===== config.mk =====
export PLATFORM = asap7
export DESIGN_NAME = uart_tx_cfg
export DESIGN_NICKNAME = d
export VERILOG_FILES = /design/src/rtl/uart_tx_cfg.sv
export SDC_FILE = /design/constraint.sdc
export NUM_CORES = 1
export LEC_CHECK = 0
export CORE_MARGIN = 2
export CORE_UTILIZATION = 45
export CORNER = BC
export DETAILED_ROUTE_END_ITERATION = 16
export DONT_BUFFER_PORTS = 1
export PLACE_DENSITY = 0.67
export SETUP_SLACK_MARGIN = 40.0
export SYNTH_ARGS = -nofsm -noshare
export SYNTH_HDL_FRONTEND = slang
export SYNTH_SLANG_ARGS = --single-unit

===== constraint.sdc =====
# times in ps, capacitances in fF
create_clock -name clk -period 215 [get_ports clk]
set_input_delay 10.75 -clock clk [delete_from_list [all_inputs] [get_ports clk]]
set_output_delay 10.75 -clock clk [all_outputs]
set_load 1 [all_outputs]

===== src/rtl/uart_tx_cfg.sv =====
// Configurable UART transmitter with a small transmit FIFO.
// Frames are start, LSB-first data, optional parity, then one or two stop bits.
module uart_tx_cfg #(
    parameter int unsigned DATA_BITS    = 8,
    parameter int unsigned BAUD_DIVIDER = 434,
    parameter int unsigned PARITY_MODE  = 0,
    parameter int unsigned STOP_BITS    = 1,
    parameter int unsigned FIFO_DEPTH   = 4
) (
    input  logic                               clk,
    input  logic                               reset,
    input  logic [DATA_BITS-1:0]               in_data,
    input  logic                               in_valid,
    output logic                               in_ready,
    output logic                               tx,
    output logic                               busy,
    output logic                               done,
    output logic [$clog2(FIFO_DEPTH+1)-1:0]    fifo_count
);

    localparam int unsigned CNT_W  = $clog2(FIFO_DEPTH + 1);
    localparam int unsigned PTR_W  = $clog2(FIFO_DEPTH);
    localparam int unsigned BAUD_W = $clog2(BAUD_DIVIDER);
    localparam int unsigned BIT_W  = $clog2(DATA_BITS);

    typedef enum logic [2:0] {IDLE, START, DATA, PARITY, STOP} state_t;

    state_t                state, state_next;
    logic [BAUD_W-1:0]     baud_cnt, baud_next;
    logic [BIT_W-1:0]      bit_cnt, bit_next;
    logic                  stop_cnt, stop_next;
    logic [DATA_BITS-1:0]  shift_q, shift_next;
    logic                  par_q, par_next;
    logic                  tx_next, busy_next, done_next;
    logic                  pop, load, bit_end;

    logic [DATA_BITS-1:0]  mem [FIFO_DEPTH];
    logic [PTR_W-1:0]      wr_ptr, rd_ptr;
    logic [DATA_BITS-1:0]  head;
    logic                  wr_en;

    // Ready is gated by reset so nothing is accepted while it is held.
    assign in_ready = !reset && (fifo_count != CNT_W'(FIFO_DEPTH));
    assign wr_en    = in_valid && in_ready;
    assign head     = mem[rd_ptr];

    always_ff @(posedge clk) begin
        if (wr_en) begin
            mem[wr_ptr] <= in_data;
        end
    end

    always_ff @(posedge clk) begin
        if (reset) begin
            wr_ptr     <= '0;
            rd_ptr     <= '0;
            fifo_count <= '0;
        end else begin
            if (wr_en) wr_ptr <= wr_ptr + 1'b1;
            if (pop)   rd_ptr <= rd_ptr + 1'b1;
            case ({wr_en, pop})
                2'b10:   fifo_count <= fifo_count + 1'b1;
                2'b01:   fifo_count <= fifo_count - 1'b1;
                default: fifo_count <= fifo_count;
            endcase
        end
    end

    always_ff @(posedge clk) begin
        if (reset) begin
            state    <= IDLE;
            baud_cnt <= '0;
            bit_cnt  <= '0;
            stop_cnt <= 1'b0;
            shift_q  <= '0;
            par_q    <= 1'b0;
            tx       <= 1'b1;
            busy     <= 1'b0;
            done     <= 1'b0;
        end else begin
            state    <= state_next;
            baud_cnt <= baud_next;
            bit_cnt  <= bit_next;
            stop_cnt <= stop_next;
            shift_q  <= shift_next;
            par_q    <= par_next;
            tx       <= tx_next;
            busy     <= busy_next;
            done     <= done_next;
        end
    end

    // Next state and the registered line value for the upcoming cycle.
    always_comb begin
        state_next = state;
        baud_next  = baud_cnt + 1'b1;
        bit_next   = bit_cnt;
        stop_next  = stop_cnt;
        shift_next = shift_q;
        par_next   = par_q;
        tx_next    = tx;
        done_next  = 1'b0;
        load       = 1'b0;
        bit_end    = (baud_cnt == BAUD_W'(BAUD_DIVIDER - 1));

        case (state)
            IDLE: begin
                baud_next = '0;
                tx_next   = 1'b1;
                if (fifo_count != '0) load = 1'b1;
            end
            START: begin
                if (bit_end) begin
                    baud_next  = '0;
                    bit_next   = '0;
                    state_next = DATA;
                    tx_next    = shift_q[0];
                end
            end
            DATA: begin
                if (bit_end) begin
                    baud_next = '0;
                    if (bit_cnt == BIT_W'(DATA_BITS - 1)) begin
                        if (PARITY_MODE != 0) begin
                            state_next = PARITY;
                            tx_next    = par_q;
                        end else begin
                            state_next = STOP;
                            stop_next  = 1'b0;
                            tx_next    = 1'b1;
                        end
                    end else begin
                        shift_next = shift_q >> 1;
                        bit_next   = bit_cnt + 1'b1;
                        tx_next    = shift_next[0];
                    end
                end
            end
            PARITY: begin
                if (bit_end) begin
                    baud_next  = '0;
                    state_next = STOP;
                    stop_next  = 1'b0;
                    tx_next    = 1'b1;
                end
            end
            STOP: begin
                if (bit_end) begin
                    baud_next = '0;
                    if (stop_cnt == 1'(STOP_BITS - 1)) begin
                        done_next = 1'b1;
                        if (fifo_count != '0) begin
                            load = 1'b1;
                        end else begin
                            state_next = IDLE;
                            tx_next    = 1'b1;
                        end
                    end else begin
                        stop_next = stop_cnt + 1'b1;
                    end
                end
            end
            default: begin
                state_next = IDLE;
                tx_next    = 1'b1;
            end
        endcase

        // Pop the FIFO head straight into the shifter so the start bit follows at once.
        pop = load;
        if (load) begin
            state_next = START;
            baud_next  = '0;
            shift_next = head;
            par_next   = (^head) ^ (PARITY_MODE == 2);
            tx_next    = 1'b0;
        end

        busy_next = (state_next != IDLE);
    end

endmodule


===== asap7_excerpts/config.mk =====
# Some lines of asap7/config.mk
# A value set with ?= is a default, which the design's own settings replace.
export DONT_USE_CELLS          = *x1p*_ASAP7* *xp*_ASAP7*
export DONT_USE_CELLS          += SDF* ICG*
export PLACE_DENSITY ?= 0.60
export MIN_ROUTING_LAYER       ?= M2
export MIN_CLK_ROUTING_LAYER   ?= M4
export MAX_ROUTING_LAYER       ?= M7

===== asap7_excerpts/tech.lef =====
# Some lines of asap7/lef/asap7_tech_1x_201209.lef
LAYER M1
  TYPE ROUTING ;
  DIRECTION VERTICAL ;
  PITCH 0.036 ;
  WIDTH 0.018 ;
END M1
LAYER M2
  TYPE ROUTING ;
  DIRECTION HORIZONTAL ;
  WIDTH 0.018 ;
  PITCH 0.045 0.036 ;
END M2
LAYER M3
  TYPE ROUTING ;
  DIRECTION VERTICAL ;
  PITCH 0.036 ;
  WIDTH 0.018 ;
END M3
LAYER M4
  TYPE ROUTING ;
  DIRECTION HORIZONTAL ;
  PITCH 0.048 ;
  WIDTH 0.024 ;
END M4
LAYER M5
  TYPE ROUTING ;
  DIRECTION VERTICAL ;
  PITCH 0.048 ;
  WIDTH 0.024 ;
END M5
LAYER M6
  TYPE ROUTING ;
  DIRECTION HORIZONTAL ;
  PITCH 0.064 ;
  WIDTH 0.032 ;
END M6
LAYER M7
  TYPE ROUTING ;
  DIRECTION VERTICAL ;
  PITCH 0.064 ;
  WIDTH 0.032 ;
  TYPE ROUTING ;
  DIRECTION VERTICAL ;
END M7
# Some lines of asap7/lef/asap7sc7p5t_28_R_1x_220121a.lef
SITE asap7sc7p5t
  CLASS CORE ;
  SIZE 0.054 BY 0.270 ;
END asap7sc7p5t

===== asap7_excerpts/setRC.tcl =====
# Some lines of asap7/setRC.tcl
# Resistance in kohm and capacitance in fF, per um of wire. Final timing uses extracted values instead.
set_layer_rc -layer M2 -resistance 4.62311E-02 -capacitance 1.84542E-01
set_layer_rc -layer M3 -resistance 3.63251E-02 -capacitance 1.53955E-01
set_layer_rc -layer M4 -resistance 2.03083E-02 -capacitance 1.89434E-01
set_layer_rc -layer M5 -resistance 1.93005E-02 -capacitance 1.71593E-01
set_layer_rc -layer M6 -resistance 1.18619E-02 -capacitance 1.76146E-01
set_layer_rc -layer M7 -resistance 1.25311E-02 -capacitance 1.47030E-01
set_wire_rc -signal -resistance 3.23151E-02 -capacitance 1.73323E-01
set_wire_rc -clock -resistance 5.13971E-02 -capacitance 1.44549E-01

===== asap7_excerpts/cells.lib =====
/* Excerpt of the cell library that the flow read, with its values unchanged. It holds, for a
   selection of cell families, the type with the most instances after synthesis (run 1). It also
   covers part of the worst setup path after synthesis (run 1). Delay tables are given for some arcs
   of that path, cut to the rows and columns near its slews and loads. The other tables are samples,
   cut to their first index points. Units and nominal conditions, the same in each file, are given
   once. Everything else is left out. */
/* asap7/lib/NLDM/asap7sc7p5t_AO_RVT_FF_nldm_211120.lib.gz */
library (asap7sc7p5t_AO_RVT_FF_nldm_211120) {
  delay_model : table_lookup;
  capacitive_load_unit (1,ff);
  leakage_power_unit : "1pW";
  time_unit : "1ps";
  voltage_unit : "1V";
  nom_temperature : 0;
  nom_voltage : 0.77;
  operating_conditions (PVT_0P77V_0C) {
    process : 1;
    temperature : 0;
    voltage : 0.77;
  }
  cell (AO21x1_ASAP7_75t_R) {
    area : 0.08748;
    leakage_power () {
      value : 82.0151;
    }
    pin (Y) {
      direction : output;
      function : "(A1 * A2) + (B)";
    }
    pin (A1) {
      direction : input;
      capacitance : 0.620008;
      rise_capacitance : 0.620008;
      fall_capacitance : 0.611597;
    }
    pin (A2) {
      direction : input;
      capacitance : 0.634173;
      rise_capacitance : 0.634173;
      fall_capacitance : 0.634001;
    }
    pin (B) {
      direction : input;
      capacitance : 0.634463;
      rise_capacitance : 0.626818;
      fall_capacitance : 0.634463;
    }
  }
}
/* asap7/lib/NLDM/asap7sc7p5t_INVBUF_RVT_FF_nldm_220122.lib.gz */
library (asap7sc7p5t_INVBUF_RVT_FF_nldm_211120) {
  cell (INVx1_ASAP7_75t_R) {
    area : 0.04374;
    leakage_power () {
      value : 32.6162;
    }
    pin (Y) {
      direction : output;
      function : "!A";
    }
    pin (A) {
      direction : input;
      capacitance : 0.683716;
      rise_capacitance : 0.683678;
      fall_capacitance : 0.683716;
    }
  }
}
/* asap7/lib/NLDM/asap7sc7p5t_SIMPLE_RVT_FF_nldm_211120.lib.gz */
library (asap7sc7p5t_SIMPLE_RVT_FF_nldm_250407) {
  lu_table_template (delay_template_7x7) {
    variable_1 : input_net_transition;
    variable_2 : total_output_net_capacitance;
  }
  cell (AND2x2_ASAP7_75t_R) {
    area : 0.08748;
    pin (Y) {
      direction : output;
      function : "(A * B)";
      timing () {
        related_pin : "B";
        timing_sense : positive_unate;
        timing_type : combinational;
        cell_rise (delay_template_7x7) {
          index_1 ("5, 10");
          index_2 ("1.44, 2.88");
          values ( \
            "14.5526, 17.064", \
            "16.0074, 18.5079" \
          );
        }
      }
    }
    pin (A) {
      direction : input;
      capacitance : 0.565527;
      rise_capacitance : 0.565527;
      fall_capacitance : 0.554236;
    }
    pin (B) {
      direction : input;
      capacitance : 0.577011;
      rise_capacitance : 0.576139;
      fall_capacitance : 0.577011;
    }
  }
  cell (NAND2x1_ASAP7_75t_R) {
    area : 0.08748;
    cell_leakage_power : 73.0228;
    leakage_power () {
      value : 73.0228;
    }
    pin (Y) {
      direction : output;
      function : "(!A) + (!B)";
    }
    pin (A) {
      direction : input;
      capacitance : 1.07898;
      rise_capacitance : 1.07898;
      fall_capacitance : 1.04531;
    }
    pin (B) {
      direction : input;
      capacitance : 1.08055;
      rise_capacitance : 1.07894;
      fall_capacitance : 1.08055;
    }
  }
  cell (OR2x2_ASAP7_75t_R) {
    area : 0.08748;
    pin (Y) {
      direction : output;
      function : "(A) + (B)";
      timing () {
        related_pin : "B";
        timing_sense : positive_unate;
        timing_type : combinational;
        cell_fall (delay_template_7x7) {
          index_1 ("5, 10, 20");
          index_2 ("1.44, 2.88, 5.76");
          values ( \
            "16.225, 18.6723, 22.7741", \
            "17.7157, 20.1673, 24.2669", \
            "20.7449, 23.1828, 27.2918" \
          );
        }
      }
    }
    pin (A) {
      direction : input;
      capacitance : 0.574119;
      rise_capacitance : 0.561511;
      fall_capacitance : 0.574119;
    }
    pin (B) {
      direction : input;
      capacitance : 0.572042;
      rise_capacitance : 0.572042;
      fall_capacitance : 0.571471;
    }
  }
  cell (OR5x1_ASAP7_75t_R) {
    area : 0.11664;
    pin (Y) {
      direction : output;
      function : "(A) + (B) + (C) + (D) + (E)";
      timing () {
        related_pin : "B";
        timing_sense : positive_unate;
        timing_type : combinational;
        cell_fall (delay_template_7x7) {
          index_1 ("20, 40");
          index_2 ("1.44, 2.88, 5.76, 11.52");
          values ( \
            "33.8186, 38.9584, 47.469, 62.2066", \
            "37.9151, 43.0967, 51.6327, 66.4131" \
          );
        }
      }
    }
    pin (A) {
      direction : input;
      capacitance : 0.56734;
      rise_capacitance : 0.56734;
      fall_capacitance : 0.565436;
    }
    pin (B) {
      direction : input;
      capacitance : 0.522478;
      rise_capacitance : 0.511084;
      fall_capacitance : 0.522478;
    }
    pin (C) {
      direction : input;
      capacitance : 0.520474;
      rise_capacitance : 0.508527;
      fall_capacitance : 0.520474;
    }
    pin (D) {
      direction : input;
      capacitance : 0.52088;
      rise_capacitance : 0.508005;
      fall_capacitance : 0.52088;
    }
    pin (E) {
      direction : input;
      capacitance : 0.561649;
      rise_capacitance : 0.547954;
      fall_capacitance : 0.561649;
    }
  }
  cell (XOR2x2_ASAP7_75t_R) {
    area : 0.16038;
    pin (Y) {
      direction : output;
      function : "(A * !B) + (!A * B)";
      timing () {
        related_pin : "B";
        timing_sense : non_unate;
        timing_type : combinational;
        cell_rise (delay_template_7x7) {
          index_1 ("5, 10, 20");
          index_2 ("1.44, 2.88");
          values ( \
            "23.7563, 26.3745", \
            "25.3921, 28.0178", \
            "28.3523, 30.9757" \
          );
        }
      }
    }
    pin (A) {
      direction : input;
      capacitance : 0.995826;
      rise_capacitance : 0.918719;
      fall_capacitance : 0.995826;
    }
    pin (B) {
      direction : input;
      capacitance : 1.08174;
      rise_capacitance : 1.08174;
      fall_capacitance : 1.0752;
    }
  }
}
/* asap7/lib/NLDM/asap7sc7p5t_SEQ_RVT_FF_nldm_220123.lib */
library (asap7sc7p5t_SEQ_RVT_FF_nldm_220123) {
  lu_table_template (delay_template_7x7) {
    variable_1 : input_net_transition;
    variable_2 : total_output_net_capacitance;
  }
  power_lut_template (passive_power_template_7x1) {
    variable_1 : input_transition_time;
  }
  cell (DFFHQNx1_ASAP7_75t_R) {
    area : 0.2916;
    leakage_power () {
      value : 150.698;
    }
    pin (QN) {
      direction : output;
      function : "IQN";
      timing () {
        related_pin : "CLK";
        timing_sense : non_unate;
        timing_type : rising_edge;
        cell_fall (delay_template_7x7) {
          index_1 ("5, 10, 20");
          index_2 ("2.88, 5.76");
          values ( \
            "41.5655, 50.4255", \
            "43.095, 51.954", \
            "45.8049, 54.6668" \
          );
        }
      }
    }
    pin (CLK) {
      direction : input;
      capacitance : 0.52201;
      rise_capacitance : 0.517449;
      fall_capacitance : 0.52201;
      internal_power () {
        when : "(!D * !QN)";
        fall_power (passive_power_template_7x1) {
          index_1 ("5, 10, 20");
          values ( \
            "0.729938, 0.724046, 0.718802" \
          );
        }
      }
    }
    pin (D) {
      direction : input;
      capacitance : 0.62135;
      rise_capacitance : 0.62135;
      fall_capacitance : 0.619256;
    }
    ff (IQN,IQNN) {
      clocked_on : "CLK";
      next_state : "!D";
    }
  }
}

# The excerpt's cells in the synthesized netlist (run 1)
# synth_cell_usage
cell,n,total_area_um2
DFFHQNx1,67,19.537
AO21x1,37,3.237
INVx1,35,1.531
NAND2x1,31,2.712
AND2x2,14,1.225
OR2x2,10,0.875
XOR2x2,2,0.321
OR5x1,2,0.233
other types (27),167,18.138
all cells,365,47.808

# Slew, load and delay along the worst setup path after synthesis (run 1)
# OpenSTA, ideal clock, no wires.
# synth_path_start
kind,register -> register
launch_clk_at_ps,0.0
# synth_path_arcs
cell,pins,edge_in_out,input_transition_ps,load_fF,arc_delay_ps
DFFHQNx1,CLK->QN,rise->fall,0.0,4.54,45.1
OR5x1,B->Y,fall->fall,32.5,2.90,41.6
OR3x1,C->Y,fall->fall,22.9,2.25,27.7
OR2x2,B->Y,fall->fall,16.2,1.68,20.0
XOR2x2,B->Y,fall->rise,8.8,0.58,23.4
AND2x2,B->Y,rise->rise,6.5,0.62,13.6
# synth_path_end
arrival_time_ps,171.4
t_required_ps,199.9
path_slack_ps,28.5

==> results of run 1 <==
[stage by stage]
stage	cell area (µm²)	power, mW	std cells
floorplan	48.4	1.38	365
global placement	49.3	1.40	431
detailed placement	49.3	1.40	431
CTS	55.6	1.83	495
global route	57.0	1.92	510
finish	57.0	1.86	510
[worst register-to-register path, delay by kind of cell, from the launching register on]
family | cells | stage delay [ps]
flip-flops | 1 | 48
AND/OR/NAND/NOR | 3 | 92
AO/OA/AOI/OAI | 2 | 35
[power breakdown]
group | internal, mW | switching [mW]
Sequential | 0.656 | 0.0787
Combinational | 0.407 | 0.349
Clock | 0.169 | 0.202
Total | 1.23 | 0.630
[cell usage after synthesis]
cell and count:
AND3x1 17, OA31x2 1, AOI221x1 1, AO21x2 4, OR4x1 3, BUFx2 10, NAND2x1 31, XOR2x2 2
OAI22x1 1, NAND3x2 1, AO31x2 1, BUFx12f 1, INVx1 35, NAND2x2 1, AOI21x1 13, AND4x1 13
AO32x1 3, AND4x2 1, XNOR2x2 4, NAND3x1 2, AND2x2 14, OR5x1 2, DFFHQNx1 67, OA211x2 11
OR3x1 16, AOI22x1 6, OA21x2 12, BUFx6f 7, INVx2 1, NOR2x1 19, OAI21x1 12, OR2x2 10
AO21x1 37, INVx3 1, BUFx3 5
[routing by layer]
metal	up-vias	share of wire	global-route usage
M1	1378	-	-
M2	1810	0.39	0.110
M3	102	0.53	0.112
M4	17	0.051	0.0159
M5	0	0.027	0.0149
M6	0	0	0
M7	-	0	0
[state kept, by name (all words and copies together), names as in the netlist, named ones only]
signal / count
done: 1
busy: 1
state: 3
rd_ptr: 2
wr_ptr: 2
mem: 32
fifo_count: 3
baud_cnt: 9
shift_q: 8
bit_cnt: 3
tx: 1
[worst paths after layout]
path | end | from | cells past startpoint
min reg2reg | shift_q[1] | shift_q[2] | 3
max reg2reg | flip-flop | baud_cnt[5] | 5
max | flip-flop | baud_cnt[5] | 5
min | shift_q[0] | reset | 1
[cell type report]
type / count / area (µm²)
fill: 506 / 45.0
multi-input combinational: 240 / 25.1
sequential: 67 / 19.6
timing repair buffer: 76 / 6.68
tap: 74 / 2.16
inverter: 37 / 1.68
clock buffer: 11 / 1.33
clock inverter: 5 / 0.496
[kinds of logic after synthesis]
logic type | Yosys count
AOI/OAI and AO/OA | 102
DFF | 67
buffers and inverters | 60
xor gates and xnor gates | 6
and+or+nand+nor | 130
[what timing repair did]
item,in CTS,in global routing
pin swaps,14,22
hold buffers,34,2
gates cloned,3,1
endpoints found under the setup margin,54,52
hold endpoints to repair,67,38
resized for setup,16,4
setup buffers,11,12
[cells in the final DEF, fill, tap and decap left out, drive strengths merged, types with 2 or more instances in the layout]
cell,count
OR4,3
DFFHQN,67
AND2,14
NOR2,19
OR3,16
INV,42
NAND3,4
OR5,2
AO21,41
BUF,87
OA21,12
XOR2,2
AOI21,14
OA211,11
AO32,3
AND4,14
OR2,10
AND3,17
AOI22,6
OAI21,12
XNOR2,4
NAND2,32
==> flow_metrics.tcl, run 1 <==
set metrics [dict create \
    drc 0 \
    synthXorXnorAreaFrac 0.0201 \
    core_um2 102 \
    cts_htree_levels 3 \
    place.gp.congestion 0.524 \
    fin_skew_ps 4.70 \
    rows 37 \
    synth_cells 365 \
    m3_length_um 459 \
    synth.distinct_cells 35 \
    crit_family "simple AND/OR/NAND/NOR gates" \
    yosysTopAreaCell "DFFHQNx1" \
    max-vdd-ir-drop_mv 11.8 \
    dieArea_um2 205 \
    synth.area.top_cells "DFFHQNx1 (41%), AO21x1 (6.8%), NAND2x1 (5.7%), NOR2x1 (3.5%), INVx1 (3.2%)" \
    initial_core_util 0.469 \
    rsz0062_at_grt "yes" \
    routed-wl-m4_um 45 \
    leakagePower_nw 38.3 \
    cts_buffer_depth 2 \
    n_antenna_cell 0 \
    critPathLaunchType "flip-flop" \
    critical_path_class "flip-flop to flip-flop" \
    status "finished with violations" \
    io_buffers 0 \
    path_max_fanout 7 \
    grt_pass1_wl_mm 1.44 \
    synth_area_per_cell_um2 0.131 \
    synth-simple-area-share 0.253 \
    die_w_um 14.3 \
    worst-slew-pin-transition_ps 96.1 \
    synth_comb_area_leader "simple AND/OR/NAND/NOR gates" \
    cp-end-kind "flip-flop" \
    overflow 0 \
    p_per_area_nw_per_um2 32700 \
    wl_m2_um 345 \
    ys_warn_count 1 \
    place_ws_ps 17.4 \
    drive_gt1_frac 0.392 \
    firstDrtPassIters 3 \
    ioPinCount 18 \
    arrival_ps 222 \
    required_ps 252 \
    crit_buf_inv 0 \
    violations "negative hold slack" \
    wl_um 874 \
    period_needed_ps 185 \
    routedWlPerCell_um 1.71 \
    slew_headroom 0.700 \
    vias_per_cell 6.48 \
    hold_slack_ps -43.4 \
    cap_viol_max_count 0 \
    dp_hpwl_um 578 \
    grtUsageTotal 0.0523 \
    max_stage_delay_ps 48 \
    seq_area_frac_synth 0.409 \
    finalWorstSetupSlack_ps 30.0 \
    synth_seq_cells 67 \
    crit_path_cell_trace "OR4x1 > OA21x2 > OR3x2 > OAI21x1 > AND3x1" \
    nNetsFinal 442 \
    critical-path-slowest-cell "DFFHQNx1" \
    grt_max_degree 28 \
    grt_pass1_vias 3123 \
    timing.reg2reg.setup_slack_ps 30 \
    cts_tree "built" \
    synth_area_um2 47.8 \
    cts_buffers 9 \
    die_y_um 14.3 \
    synth_compound_area_frac 0.232 \
    synth_nets 376 \
    fin_util 0.559 \
    clk_pin_slew_ps 29 \
    num_vias 3307 \
    first_iter_violations 79 \
    slew_violations 0 \
    synth_fa_ha_area_frac 0 \
    setup_tns_ps 0 \
    cts_sinks 67 \
    finalSetupViolCount 0 \
    hold_class "input port to flip-flop" \
    max_freq_mhz 5400 \
    hold_viol 35 \
    synth_top_area_frac 0.409 \
    syn_to_final_growth_pct 19.2 \
    fin_crit_sh 0.861 \
    ant_nets 0 \
    insertion_delay_ps 48 \
    cts_root_buf "BUFx2" \
]
(Power assumes the default switching activity.)
==> run 2: changes to the inputs <==
--- a/config.mk
+++ b/config.mk
@@ -10,7 +10,7 @@
 export CORNER = BC
 export DETAILED_ROUTE_END_ITERATION = 16
 export DONT_BUFFER_PORTS = 1
-export PLACE_DENSITY = 0.67
+export PLACE_DENSITY = 0.69
 export SETUP_SLACK_MARGIN = 40.0
 export SYNTH_ARGS = -nofsm -noshare
 export SYNTH_HDL_FRONTEND = slang
==> constraint.sdc (replaced) <==
# times in ps, capacitances in fF
create_clock -name clk -period 170 [get_ports clk]
set_input_delay 8.5 -clock clk [delete_from_list [all_inputs] [get_ports clk]]
set_output_delay 8.5 -clock clk [all_outputs]
set_load 1 [all_outputs]
==> flow_metrics.tcl, run 2 (same netlist as run 1, synthesis figures left out) <==
set metrics [dict create \
    place_area_um2 52.4 \
    initial_core_util 0.469 \
    leakagePower_nw 44.6 \
    critPathLaunchType "flip-flop" \
    fin_crit_sh 1.04 \
    nNetsFinal 470 \
    finalSetupViolCount 22 \
    internal_power_mw 1.63 \
    fin_skew_ps 3.73 \
    share_comb_of_total_power 0.419 \
    grtUsageTotal 0.0539 \
    regMostFlops "mem" \
    cp-end-kind "flip-flop" \
    r2r_cells 6 \
    critical_path_class "flip-flop to flip-flop" \
    wl_um 948 \
    core_um2 102 \
    cts_sinks 67 \
    period_needed_ps 177 \
    firstDrtPassIters 4 \
    p_sw_mw 0.806 \
    cts_tree "built" \
    hold_class "input port to flip-flop" \
    slew_headroom 0.797 \
    die_y_um 14.3 \
    min_path_cells 1 \
    grt_max_degree 19 \
    p_seq_frac 0.388 \
    finalWorstSetupSlack_ps -6.64 \
    largest_reg_flops 32 \
    p_per_area_nw_per_um2 39600 \
    num_vias 3566 \
    max_freq_mhz 5660 \
    max-vdd-ir-drop_mv 16.5 \
    rows 37 \
    cts_buffers 9 \
    worst-slew-pin-transition_ps 64.9 \
    status "finished with violations" \
    ant_nets 0 \
    path_max_fanout 6 \
    place.gp.congestion 0.549 \
    final_common_cell "DFFHQNx1" \
    n_antenna_cell 0 \
    arrival_ps 213 \
    drc 0 \
    cts_htree_levels 3 \
    drive_gt1_frac 0.472 \
    overflow 0 \
    die_w_um 14.3 \
    io_buffers 0 \
    cts_root_buf "BUFx2" \
    hold_viol 18 \
    rsz0062_at_grt "yes" \
    cts_buffer_depth 2 \
    routedWlPerCell_um 1.76 \
    slew_violations 0 \
    insertion_delay_ps 47 \
    swShare 0.330 \
    reg_top3 "mem (32), baud_cnt (9), shift_q (8)" \
    vias_per_cell 6.63 \
    clk_pin_slew_ps 25 \
    grt_pass1_vias 3188 \
    required_ps 206 \
    hold_slack_ps -42.1 \
    clockPowerShare 0.193 \
    final_cell_area_um2 61.6 \
    syn_to_final_growth_pct 28.9 \
    dieArea_um2 205 \
    violations "negative hold slack, negative setup slack" \
    dp_hpwl_um 605 \
    final_cell_mix "DFFHQNx1 (64), BUFx3 (53), BUFx2 (45)" \
    ioPinCount 18 \
    first_iter_violations 101 \
    cap_viol_max_count 0 \
    grt_pass1_wl_mm 1.48 \
]
run 2: cell count changes in the layout (fill, tap and decap cells not counted), sizes merged:
cell	delta
BUF	+30
INV	-3
OA211	+1
run 2: power by group through the flow:
| stage | Clock, mW | Sequential (mW) | Combinational (mW) |
|---|---|---|---|
| floorplan | 0 | 0.949 | 0.800 |
| global placement | 0 | 0.957 | 0.867 |
| detailed placement | 0 | 0.958 | 0.873 |
| CTS | 0.472 | 0.933 | 0.959 |
| global route | 0.491 | 0.954 | 1.07 |
| finish | 0.471 | 0.946 | 1.02 |
run 2: worst paths after layout:
path | startpoint | end | slack (ps)
max | baud_cnt[7] | shift_q[1] | -7
min | reset | shift_q[7] | -42
max reg2reg | baud_cnt[7] | shift_q[1] | -7
min reg2reg | shift_q[7] | shift_q[7] | 45
run 2: area by class of cell:
type	count	area, µm²
inverters	37	1.84
repair buffers	103	9.77
multi-input cells	241	26.4
flip-flops and latches	67	19.6
fillers	521	40.3
clock buffers	14	1.71
well taps	74	2.16
clock inverters	2	0.146
run 2: critical path: stages (launching register included):
cell and delay (ps):
DFFHQNx1 42, OR4x1 37, NOR2x1 17, AND4x2 34
BUFx6f 18, AOI22x1 9, AOI21x1 9
run 2: timing repair:
action,in CTS,in global routing
resized for setup,26,34
pin swaps,24,20
setup buffers,11,7
endpoints found under the hold margin,66,39
hold buffers,30,4
cloned,4,3
setup endpoints to repair,71,71
run 2: metrics by stage:
stage	TNS (ps)	instances	util	setup slack, ps	total power [mW]
6_report	-77.7	538	0.604	-6.64	2.44
5_1_grt	-197	538	0.604	-11.3	2.51
4_1_cts	-85.0	524	0.576	-4.91	2.36
3_5_place_dp	-227	463	0.514	-9.96	1.83
3_3_place_gp	-176	463	0.514	-8.78	1.82
2_1_floorplan	-312	365	-	-16.1	1.75
run 2: routing by layer:
metal  track usage  vias to the layer above  wire length, µm  part of all wire
M5          0.0147                        0               18             0.019
M4          0.0180                       19               80             0.084
M2           0.121                     1961              365              0.39
M1               -                     1436                -                 -
M3           0.108                      150              482              0.51
M6               0                        0                0                 0
M7               0                        -                0                 0
